$ cat config.mk
export PLATFORM = asap7
export DESIGN_NAME = imm_extend_stage
export DESIGN_NICKNAME = d
export VERILOG_FILES = /design/src/rtl/imm_ext_pkg.sv /design/src/rtl/imm_ext_core.sv /design/src/rtl/imm_extend_stage.sv
export SDC_FILE = /design/constraint.sdc
export NUM_CORES = 1
export LEC_CHECK = 0
export BUFFER_PORTS_ARGS = -buffer_cell BUFx2_ASAP7_75t_R
export CAP_MARGIN = 20
export CELL_PAD_IN_SITES_DETAIL_PLACEMENT = 1
export CELL_PAD_IN_SITES_GLOBAL_PLACEMENT = 2
export CORE_UTILIZATION = 37
export CORNER = BC
export CTS_CLUSTER_SIZE = 16
export DETAILED_ROUTE_END_ITERATION = 10
export GPL_TIMING_DRIVEN = 0
export PLACE_DENSITY = 0.82
export SYNTH_ARGS = -nofsm -noshare
export SYNTH_HDL_FRONTEND = slang
export SYNTH_HIERARCHICAL = 1
export SYNTH_MINIMUM_KEEP_SIZE = 0
export SYNTH_SLANG_ARGS = --single-unit
$ cat constraint.sdc
# times in ps, capacitances in fF
create_clock -name clk -period 240 [get_ports clk]
set_clock_uncertainty 5 [all_clocks]
set_input_delay 48 -clock clk [delete_from_list [all_inputs] [get_ports clk]]
set_output_delay 48 -clock clk [all_outputs]
set_load 5 [all_outputs]
$ cat src/rtl/imm_ext_pkg.sv
// Shared definitions for immediate extension: mode encoding and width legality check.
package imm_ext_pkg;

  typedef enum logic [1:0] {
    EXT_ZERO   = 2'd0,
    EXT_SIGN   = 2'd1,
    EXT_UPPER  = 2'd2,
    EXT_BRANCH = 2'd3
  } ext_mode_t;

  // Branch mode shifts left by 2, so the output needs two bits of headroom.
  localparam int unsigned EXT_MARGIN = 2;

  function automatic bit ext_width_ok(int unsigned in_w, int unsigned out_w);
    return out_w >= in_w + EXT_MARGIN;
  endfunction

endpackage

$ cat src/rtl/imm_ext_core.sv
// Combinational IN_W->OUT_W immediate extender selected by mode.
module imm_ext_core
  import imm_ext_pkg::*;
#(
  parameter int unsigned IN_W  = 16,
  parameter int unsigned OUT_W = 32
) (
  input  logic [IN_W-1:0]  imm,
  input  ext_mode_t        mode,
  output logic [OUT_W-1:0] ext_c
);

  localparam int unsigned PAD_W = OUT_W - IN_W;

  logic [OUT_W-1:0] sign_c;

  assign sign_c = {{PAD_W{imm[IN_W-1]}}, imm};

  always_comb begin
    ext_c = '0;
    case (mode)
      EXT_ZERO:   ext_c = OUT_W'(imm);
      EXT_SIGN:   ext_c = sign_c;
      EXT_UPPER:  ext_c = OUT_W'(imm) << PAD_W;
      EXT_BRANCH: ext_c = sign_c << 2;
      default:    ext_c = '0;
    endcase
  end

endmodule

$ cat src/rtl/imm_extend_stage.sv
// Registered immediate-extension stage: extends at push, holds up to two entries
// (head in slot 0) with a sideband tag, valid/ready handshake and flush.
module imm_extend_stage
  import imm_ext_pkg::*;
#(
  parameter int unsigned IN_W  = 16,
  parameter int unsigned OUT_W = 32,
  parameter int unsigned TAG_W = 5
) (
  input  logic             clk,
  input  logic             rst,
  input  logic             flush,
  input  logic             in_valid,
  output logic             in_ready,
  input  logic [IN_W-1:0]  in_imm,
  input  logic [1:0]       in_mode,
  input  logic [TAG_W-1:0] in_tag,
  output logic             out_valid,
  input  logic             out_ready,
  output logic [OUT_W-1:0] out_data,
  output logic [TAG_W-1:0] out_tag
);

  if (!ext_width_ok(IN_W, OUT_W)) begin : g_width_check
    $error("imm_extend_stage: OUT_W must be at least IN_W+2");
  end

  localparam int unsigned CNT_W = 2;
  localparam logic [CNT_W-1:0] DEPTH = CNT_W'(2);

  logic [OUT_W-1:0] ext_c;
  logic [OUT_W-1:0] data_q [2];
  logic [TAG_W-1:0] tag_q  [2];
  logic [CNT_W-1:0] count_q;
  logic [CNT_W-1:0] count_d;
  logic             push;
  logic             pop;
  logic             load_head;
  logic             load_tail;
  logic             shift;

  imm_ext_core #(
    .IN_W  (IN_W),
    .OUT_W (OUT_W)
  ) u_core (
    .imm   (in_imm),
    .mode  (ext_mode_t'(in_mode)),
    .ext_c (ext_c)
  );

  // Ready depends only on the registered count (and reset), never on out_ready.
  assign in_ready  = rst && (count_q < DEPTH);
  assign out_valid = (count_q != '0);
  assign out_data  = out_valid ? data_q[0] : '0;
  assign out_tag   = out_valid ? tag_q[0]  : '0;

  assign push = in_valid && in_ready;
  assign pop  = out_valid && out_ready;

  // Slot update decode; push+pop only coexist at count 1, where the new entry becomes head.
  always_comb begin
    count_d   = count_q;
    load_head = 1'b0;
    load_tail = 1'b0;
    shift     = 1'b0;
    if (flush) begin
      count_d = '0;
    end else if (push && !pop) begin
      count_d   = count_q + CNT_W'(1);
      load_head = (count_q == '0);
      load_tail = (count_q != '0);
    end else if (pop && !push) begin
      count_d = count_q - CNT_W'(1);
      shift   = 1'b1;
    end else if (push && pop) begin
      load_head = 1'b1;
    end
  end

  always_ff @(posedge clk) begin
    if (!rst) begin
      count_q   <= '0;
      data_q[0] <= '0;
      data_q[1] <= '0;
      tag_q[0]  <= '0;
      tag_q[1]  <= '0;
    end else begin
      count_q <= count_d;
      if (load_head) begin
        data_q[0] <= ext_c;
        tag_q[0]  <= in_tag;
      end else if (shift) begin
        data_q[0] <= data_q[1];
        tag_q[0]  <= tag_q[1];
      end
      if (load_tail) begin
        data_q[1] <= ext_c;
        tag_q[1]  <= in_tag;
      end
    end
  end

endmodule
# Word level (Yosys, flattened, before mapping)
# Memories as Yosys holds them, arrays and structs flattened.
# Cells that the tools add are included.
# classes
bitwise_logic	7
mux	31
order_cmp	1
n_reduce_logical	13
n_eq_ne	3
addsub	2
# ops
cell	n
$mux W32	4
$pmux W32 S4	1
$mux W1	20
$mux W5	4
$logic_and A1 B1 Y1	6
$or A1 B1 Y1	6
$eq A2 B2 Y1 const B	2
$logic_not A2 Y1	2
$mux W2	2
$reduce_bool A2 Y1	2
$add A2 B1 Y2 const B	1
$eq A2 B1 Y1 const B	1
$logic_not A1 Y1	2
$lt A2 B2 Y1 const B	1
$reduce_or A2 Y1	1
$sub A2 B1 Y2 const B	1
$not A1 Y1	1
# totals
out_inout_bits	39
n_memories	2
input_bits	28
mem_bits_rw	74
reg_bits	2
word_cells	60
# memory_table
name	depth	word_bits	read_ports	rd_ports_with_merged_regs	wr	line	source
data_q	2	32	2	0	2	imm_extend_stage.sv:32	logic [OUT_W-1:0] data_q [2];
tag_q	2	5	2	0	2	imm_extend_stage.sv:33	logic [TAG_W-1:0] tag_q [2];

# Depth between registers and ports, before layout
# Gate-level depths: netlist of run 1.
# logic_depth
depth_word	13
mapped_depth	8
ltp_nobuf	5

# Modules after synthesis
# The synthesis of run 1 kept the hierarchy.
# modules_own_cells
mod	seq_area_each_um2	cells_per_inst	area_each_um2	n_inst
imm_extend_stage	22.162	394	50.651	1
imm_ext_core	0.000	44	5.147	1

# Least setup slack after synthesis of run 1
# OpenSTA, ideal clock, no wires.
# synth_path
kind	register -> output
start	reg count_q[1]
end	out out_data[0]
arrival_time_ps	143.2
n_path_buf	3
t_required_ps	187.0
stages_incl_launch_ff	7
setup_slack_ps	43.8
path_cell_list	DFFHQNx1 > BUFx6f > AND2x4 > INVx2 > BUFx2 > BUFx2 > AND2x2
# synth_between
elab_chain_len	2
# synth_lines
item	line	source
from (decl)	imm_extend_stage.sv:34	logic [CNT_W-1:0] count_q;
from (signal assigned)	imm_extend_stage.sv:88	count_q <= count_d;
$reduce_bool A2 Y1	imm_extend_stage.sv:53	assign out_valid = (count_q != '0);
$mux W32	imm_extend_stage.sv:54	assign out_data = out_valid ? data_q[0] : '0;
to (decl)	imm_extend_stage.sv:20	output logic [OUT_W-1:0] out_data,
# Every way passes these cells.

# Worst setup path after layout of run 1
# layout_path
start	reg count_q[0]
end	out out_data[11]
# Same word-level chain as after synthesis.

==> flow_metrics.py, run 1 <==
metrics = {
    "outcome": {
        "status": "finished, final reports clean",
    },
    "pwr": {
        "power_frac_seq_pct": 48.6,
        "swShare_pct": 25.4,
        "power_switching_uw": 263,
        "power_frac_clock_pct": 33.9,
        "p_comb_share_pct": 17.6,
        "vdd_drop_max_uv": 3770,
        "totalPowerFinal_uw": 1030,
        "power_density_nw_per_um2": 15200,
        "leakagePower_uw": 0.0474,
        "intPower_uw": 772,
    },
    "synthesis": {
        "synth_area_um2": 55.8,
        "ys_types": 28,
        "synth.most_common_cell": "INVx1",
        "synth_cells": 438,
        "yosysWarnings": 33,
        "synth_nets": 466,
        "synth-xor-area-share_pct": 0,
        "ys_seq_area_share_pct": 39.7,
        "synth_compound_gate_area_share_pct": 31.6,
        "async_flop_share_pct": 0,
        "synth_top_area_share_pct": 39.7,
        "synthFlopType": "DFFHQNx1",
        "avgSynthCellArea_um2": 0.127,
        "synthAdderAreaFrac_pct": 0,
        "synth_common_cells": "INVx1 (77), DFFHQNx1 (76), AND2x2 (46), AO22x1 (41)",
        "synth_comb_area_leader": "compound AO/OA/AOI/OAI gates",
        "synthTopCellsByArea": "DFFHQNx1 (40%), AO22x1 (9.6%), AO32x1 (7.7%)",
        "yosys_register_bits": 76,
        "synth_top_area_cell": "DFFHQNx1",
        "synth_simple_gate_area_share_pct": 16.3,
    },
    "die": {
        "start_util_pct": 37.6,
        "io_pins": 67,
        "die_y_um": 14.3,
        "coreArea_um2": 148,
        "fp.dieW_um": 14.3,
        "dieArea_um2": 204,
        "fp-row-count": 45,
    },
    "critical_path": {
        "cp.required_ps": 187,
        "slowest_delay_ps": 45,
        "path_buf_inv": 4,
        "end_kind": "output port",
        "startpoint_type": "register",
        "crit_fanout": 7,
        "path_class": "reg2out",
        "critPathSlowestCell": "DFFHQNx2",
        "cpMostUsedCell": "BUFx12f",
        "path_cells": "AND2x4, INVx4, BUFx12f, BUFx12f, AND2x2, BUFx6f",
        "path_delay_family": "buffers and inverters",
        "arrival_ps": 183,
    },
    "drt": {
        "routed_wl_um": 1410,
        "drc": 0,
        "first_pass_iters": 3,
        "drtAntennaViolNets": 0,
        "avgViaCountPerCell": 7.13,
        "wl_per_cell_um": 2.28,
        "dr.first_iter.drc_count": 85,
        "dr_total_vias": 4384,
    },
    "timing": {
        "rsz0062_at_grt": "yes",
        "tns_ps": 0,
        "fin_crit_sh_pct": 98.2,
        "setup_violations": 0,
        "finalHoldViolations": 0,
        "worst_pin_slew_ps": 61.1,
        "fin_crit_ps": 236,
        "final.setup.worst_slack_ps": 4.32,
        "whs_ps": 7.89,
        "fmax_mhz": 4240,
        "slew_headroom_pct": 80.9,
        "finalMaxSlewViolations": 0,
    },
    "global_route": {
        "grt_usage_pct": 8.54,
        "grt_first_pass_wirelength_um": 2190,
        "grt_start_max_net_pins": 13,
        "grt_pass1_vias": 4333,
        "overflow": 0,
    },
    "clock_tree": {
        "root_buffer": "BUFx4",
        "htreeDepth": 3,
        "cts_tree": "done",
        "cts_hold_buf": 0,
        "clkTransAtPathRegs_ps": 18,
        "cts.sinks": 76,
        "worstSkewPairLatency_ps": 47,
        "numCtsBuffers": 9,
        "cts_buffer_depth": 2,
    },
    "finish": {
        "fin_nets": 548,
        "antennaDiodeCount": 0,
        "fillers": 991,
        "syn_to_final_growth_pct": 22.1,
        "drive_gt1_share_pct": 53.0,
        "regArea_um2": 22.2,
        "multi_input_area_um2": 27.2,
    },
    "place": {
        "gp_congestion": 0.522,
        "io_buffer_count": 66,
        "dp_hpwl_um": 1010,
        "place_worst_setup_slack_ps": 12.0,
    },
    "min_path": {
        "hold_class": "in2reg",
    },
    "run": {
        "max-cap-violations": 0,
    },
}
[layer usage]
layer	track usage, %	vias to the layer above	part of all wire [%]	wire length, um
M7	0	-	0	0
M6	0	0	0	0
M5	3.03	0	3.3	47
M4	1.91	51	5.6	79
M3	17.4	192	49	691
M2	19.0	2460	42	586
M1	-	1681	-	-
[power groups by stage]
stage	registers (uW)	clock network (uW)	logic [uW]
final	502	350	182
after global routing	502	368	189
after CTS	502	355	181
after detailed placement	520	0	169
after global placement	520	0	168
after floorplan	520	0	131
[flip-flops by register name, indices dropped and copies added, names as in the netlist]
name     cells
count_q      2
data_q      64
tag_q       10
[cell type report]
cell class / instances / area share [%]
clock inverters: 2 / 0.214
well taps: 90 / 3.85
multi-input cells: 245 / 39.9
clock buffers: 14 / 2.55
flip-flops and latches: 76 / 32.5
inverters: 80 / 5.24
plain buffers: 36 / 5.58
repair buffers: 72 / 10.1
[stage by stage]
stage                     std cells  utilization, %  cell area, um2
after global routing            615            46.0            68.1
after global placement          594            42.6            63.2
after CTS                       616            45.9            68.1
after detailed placement        594            42.6            63.2
final                           615            46.0            68.1
after floorplan                 438               -            55.8
[kinds of logic after synthesis]
family                 after synthesis
AO/OA/AOI/OAI                      147
buffers and inverters              117
AND/OR/NAND/NOR                     98
flip-flops                          76
[timing repair]
action	4_1_cts	5_1_grt
setup buffers	3	0
endpoints found under the hold margin	0	0
setup endpoints to repair	37	33
resized for setup	85	3
gates cloned	3	0
pin swaps	0	2
[layout by cell type, fill, tap and decap left out, drive strengths merged]
cell / n
OAI21: 1
AO32: 37
BUF: 122
NOR3: 1
AND3: 2
DFFHQN: 76
NOR2: 2
NAND2: 2
OA211: 37
AO22: 51
OA21: 3
OR3: 2
AND4: 1
AND2: 50
AO21: 18
OR2: 37
INV: 82
OR4: 1
[final timing paths]
path              endpoint         from  slack (ps)  depth (start not counted)
max           out_data[11]   count_q[0]           4                          6
min            tag_q[0][9]    in_tag[4]           8                          2
max reg2reg  data_q[0][11]   count_q[1]          38                          7
min reg2reg    tag_q[0][6]  tag_q[0][6]          41                          2
Power figures use the tool's default switching activity.
==> run 2, diff against run 1 <==
Settings changed: BUFFER_PORTS_ARGS -buffer_cell BUFx2_ASAP7_75t_R to unset, CORE_UTILIZATION 37 to 41, DONT_BUFFER_PORTS set to 1, PLACE_DENSITY 0.82 to 0.83.
==> flow_metrics.py, run 2 (synthesis gave the netlist of run 1 again) <==
metrics = {
    "critical_path": {
        "cp.required_ps": 187,
        "end_kind": "output port",
        "crit_fanout": 7,
        "startpoint_type": "register",
        "path_class": "reg2out",
        "arrival_ps": 175,
    },
    "drt": {
        "drtAntennaViolNets": 0,
        "first_pass_iters": 4,
        "wl_per_cell_um": 2.46,
        "dr_total_vias": 4067,
        "dr.first_iter.drc_count": 149,
        "drc": 0,
        "avgViaCountPerCell": 7.44,
        "routed_wl_um": 1350,
    },
    "finish": {
        "reg_top3": "data_q (64), tag_q (10), count_q (2)",
        "mostFrequentLayoutCells": "INVx1 (77), DFFHQNx1 (75), AO22x1 (41)",
        "layout.cells.most_common": "INVx1",
        "top_register": "data_q",
        "fin_nets": 487,
        "syn_to_final_growth_pct": 12.6,
        "drive_gt1_share_pct": 46.7,
        "largest_reg_flops": 64,
        "antennaDiodeCount": 0,
        "fillers": 870,
    },
    "timing": {
        "whs_ps": 6.70,
        "rsz0062_at_grt": "no",
        "fmax_mhz": 4390,
        "setup_violations": 0,
        "tns_ps": 0,
        "finalMaxSlewViolations": 0,
        "fin_crit_sh_pct": 95.0,
        "worst_pin_slew_ps": 57.7,
        "finalHoldViolations": 0,
        "slew_headroom_pct": 82.0,
        "fin_crit_ps": 228,
    },
    "clock_tree": {
        "root_buffer": "BUFx4",
        "cts_buffer_depth": 2,
        "cts_tree": "done",
        "numCtsBuffers": 9,
        "worstSkewPairLatency_ps": 47,
        "clkTransAtPathRegs_ps": 17,
        "htreeDepth": 3,
        "cts.sinks": 76,
    },
    "global_route": {
        "overflow": 0,
        "grt_first_pass_wirelength_um": 2040,
        "grt_usage_pct": 9.06,
        "grt_pass1_vias": 3890,
        "grt_start_max_net_pins": 12,
    },
    "pwr": {
        "power_switching_uw": 246,
        "power_density_nw_per_um2": 15800,
        "p_comb_share_pct": 16.5,
        "vdd_drop_max_uv": 4580,
        "power_frac_seq_pct": 50.7,
        "swShare_pct": 24.8,
        "power_frac_clock_pct": 32.9,
        "leakagePower_uw": 0.0421,
        "intPower_uw": 746,
    },
    "place": {
        "io_buffer_count": 0,
        "dp_hpwl_um": 966,
        "gp_congestion": 0.536,
    },
    "die": {
        "coreArea_um2": 132,
        "fp-row-count": 42,
        "die_y_um": 13.7,
        "fp.dieW_um": 13.7,
        "start_util_pct": 42.4,
        "io_pins": 67,
        "dieArea_um2": 187,
    },
    "outcome": {
        "status": "finished, final reports clean",
    },
    "min_path": {
        "hold_class": "in2reg",
    },
    "run": {
        "max-cap-violations": 0,
    },
}
run 2: what timing repair did:
action                                 4_1_cts  5_1_grt
setup buffers                                4        0
endpoints found under the hold margin        5        0
hold buffers                                 5        0
pin swaps                                    0        2
resized for setup                           33        7
setup endpoints to repair                   29       23
cloned                                       0        2
run 2: path summary, 6_finish.rpt:
| path | from | endpoint | slack [ps] | depth (start not counted) |
|---|---|---|---|---|
| setup / recovery | count_q[0] | out_data[24] | 12 | 5 |
| hold / removal | in_tag[0] | tag_q[0][5] | 7 | 2 |
| setup reg to reg | count_q[1] | data_q[0][15] | 38 | 7 |
| hold reg to reg | data_q[0][44] | data_q[0][44] | 41 | 2 |
run 2: metal layers:
metal  up-vias  global-route usage (%)  routed length (um)
M1        1558                       -                   -
M2        2224                    20.0                 539
M3         231                    17.0                 613
M4          54                    3.53                 123
M5           0                    4.09                  69
M6           0                       0                   0
M7           -                       0                   0
run 2: final cells by class:
type / count / area [um2] / share of cell area [%]
Buffer: 36 / 3.81 / 6.06
Inverter: 80 / 3.56 / 5.66
Sequential cell: 76 / 22.2 / 35.3
Clock buffer: 15 / 1.69 / 2.69
Multi-Input combinational cell: 245 / 27.9 / 44.4
Timing Repair Buffer: 11 / 1.24 / 1.97
Tap cell: 84 / 2.45 / 3.90
run 2: per-stage QoR:
step                total power, uW  setup WS [ps]  util, %  instances  instance area, um2
detailed placement              669           27.4     44.2        522                58.2
finish                          992           12.0     47.7        547                62.8
global placement                667           28.0     44.2        522                58.2
CTS                             995           3.02     47.4        546                62.4
global route                   1020           4.21     47.7        547                62.8
floorplan                       651           43.8        -        438                55.8
run 2: power groups by stage:
stage / Combinational, uW / Sequential [uW] / Clock [uW]
2_1_floorplan: 131 / 520 / 0
3_3_place_gp: 147 / 520 / 0
3_5_place_dp: 148 / 520 / 0
4_1_cts: 160 / 503 / 332
5_1_grt: 171 / 503 / 346
6_report: 163 / 503 / 326
run 2: critical path: stages, from the launching register on:
cell      delay [ps]
DFFHQNx2          45
AND2x4            20
INVx3              9
BUFx12f           15
BUFx12f           15
AND2x4            17
==> run 3, diff against run 2 <==
Settings changed: CELL_PAD_IN_SITES_DETAIL_PLACEMENT 1 to 2.
==> flow_metrics.py, run 3 (synthesis gave the netlist of run 1 again) <==
metrics = {
    "outcome": {
        "status": "finished, final reports clean",
    },
    "finish": {
        "drive_gt1_share_pct": 46.1,
        "fin_nets": 485,
        "regArea_um2": 22.2,
        "fillers": 837,
        "reg_top3": "data_q (64), tag_q (10), count_q (2)",
        "antennaDiodeCount": 0,
        "mostFrequentLayoutCells": "INVx1 (77), DFFHQNx1 (75), AO22x1 (41)",
        "fin_cells": 542,
        "layout.cells.most_common": "INVx1",
        "syn_to_final_growth_pct": 10.6,
        "top_register": "data_q",
        "multi_input_area_um2": 27.9,
        "finish.utilization_pct": 46.9,
        "largest_reg_flops": 64,
    },
    "clock_tree": {
        "cts_tree": "done",
        "numCtsBuffers": 9,
        "root_buffer": "BUFx4",
        "cts_buffer_depth": 2,
        "cts.sinks": 76,
        "worstSkewPairLatency_ps": 47,
        "clkTransAtPathRegs_ps": 17,
        "htreeDepth": 3,
    },
    "critical_path": {
        "crit_fanout": 10,
        "r2r_start": "count_q[1]",
        "r2r-end": "data_q[0][11]",
        "path_buf_inv": 3,
        "critPathSlowestCell": "DFFHQNx2",
        "crit_end": "out_data[10]",
        "startpoint_type": "register",
        "slowest_delay_ps": 45,
        "rr_worst_depth": 7,
        "cp.required_ps": 187,
        "path_class": "reg2out",
        "r2r_setup_slack_ps": 36,
        "arrival_ps": 176,
        "critPathLaunch": "count_q[0]",
        "path_cells": "AND2x4, INVx2, BUFx6f, BUFx12f, AND2x4",
        "critical_path_depth": 5,
        "cpMostUsedCell": "AND2x4",
        "path_delay_family": "flip-flops",
        "end_kind": "output port",
    },
    "place": {
        "io_buffer_count": 0,
        "dp_hpwl_um": 1020,
        "gp_congestion": 0.536,
        "dp_cells": 522,
    },
    "timing": {
        "setup_violations": 0,
        "slew_headroom_pct": 79.8,
        "fin_crit_sh_pct": 95.5,
        "worst_pin_slew_ps": 64.6,
        "finalMaxSlewViolations": 0,
        "rsz0062_at_grt": "no",
        "tns_ps": 0,
        "fmax_mhz": 4360,
        "whs_ps": 6.76,
        "fin_crit_ps": 229,
        "finalHoldViolations": 0,
    },
    "drt": {
        "routed-wl-m4_um": 115,
        "wl_m3_um": 653,
        "routed_wl_um": 1400,
        "avgViaCountPerCell": 7.42,
        "dr.first_iter.drc_count": 87,
        "dr_total_vias": 4023,
        "drc": 0,
        "wl_m2_um": 566,
        "drtAntennaViolNets": 0,
        "wl_per_cell_um": 2.59,
        "first_pass_iters": 4,
    },
    "global_route": {
        "grt_usage_pct": 9.50,
        "grt_first_pass_wirelength_um": 2140,
        "overflow": 0,
        "grt_pass1_vias": 4041,
        "grt_start_max_net_pins": 11,
    },
    "die": {
        "coreArea_um2": 132,
        "start_util_pct": 42.4,
        "dieArea_um2": 187,
        "fp.dieW_um": 13.7,
        "die_y_um": 13.7,
        "io_pins": 67,
        "fp-row-count": 42,
    },
    "pwr": {
        "power_density_nw_per_um2": 15100,
        "leakagePower_uw": 0.0409,
        "vdd_drop_max_uv": 3900,
    },
    "run": {
        "max-cap-violations": 0,
    },
    "min_path": {
        "hold_class": "in2reg",
    },
}
-- run 3: changes by cell type in the layout (fill, tap and decap cells not counted), sizes merged --
| cell | before | now |
|---|---|---|
| BUF | 62 | 57 |
-- run 3: how the worst min path moves through the flow --
stage | cells past startpoint | from | end | slack [ps]
after floorplan | 2 | tag_q[0][5] | tag_q[0][5] | 39
after global placement | 2 | data_q[0][39] | data_q[0][39] | 40
after detailed placement | 2 | data_q[0][62] | data_q[0][62] | 40
after CTS | 2 | in_tag[3] | tag_q[0][8] | 5
after global routing | 2 | in_tag[0] | tag_q[0][5] | 4
final | 2 | in_tag[3] | tag_q[0][8] | 7
-- run 3: worst register-to-register path, delay by kind of cell (launching register included) --
family	cells	stage delay [ps]
buffers and inverters	3	66
AO/OA/AOI/OAI	2	48
flip-flops	1	43
AND/OR/NAND/NOR	2	41
-- run 3: per-stage QoR --
| stage | setup slack, ps | power [uW] | area [um2] |
|---|---|---|---|
| 6_report | 10.7 | 929 | 61.7 |
| 5_1_grt | 1.21 | 954 | 61.7 |
| 4_1_cts | 3.36 | 932 | 61.8 |
| 3_5_place_dp | 26.8 | 670 | 58.2 |
| 3_3_place_gp | 28.0 | 667 | 58.2 |
| 2_1_floorplan | 43.8 | 651 | 55.8 |
-- run 3: area by class of cell --
type / instances / share of cell area (%)
Buffer: 36 / 5.98
Tap cell: 84 / 3.97
Multi-Input combinational cell: 245 / 45.2
Clock buffer: 12 / 1.91
Inverter: 80 / 5.74
Timing Repair Buffer: 9 / 1.25
Sequential cell: 76 / 35.9
-- run 3: report_power, final --
group | leakage (uW) | internal (uW) | total, uW | switching (uW)
registers | 0.0125 | 499 | 503 | 4.44
clock network | 0.000859 | 110 | 265 | 155
logic | 0.0275 | 82.6 | 160 | 77.7
-- run 3: layer usage --
layer,vias up,global-route usage (%),share of wire [%]
M1,1551,-,-
M2,2239,20.4,40
M4,52,3.74,8.2
M5,0,3.89,4.8
M6,0,0,0
M7,-,0,0
M3,181,18.6,47
-- run 3: what timing repair did --
action	4_1_cts	5_1_grt
hold buffers	5	0
hold endpoints to repair	5	0
setup buffers	3	1
resized for setup	33	0
endpoints found under the setup margin	29	29
pin swaps	0	1
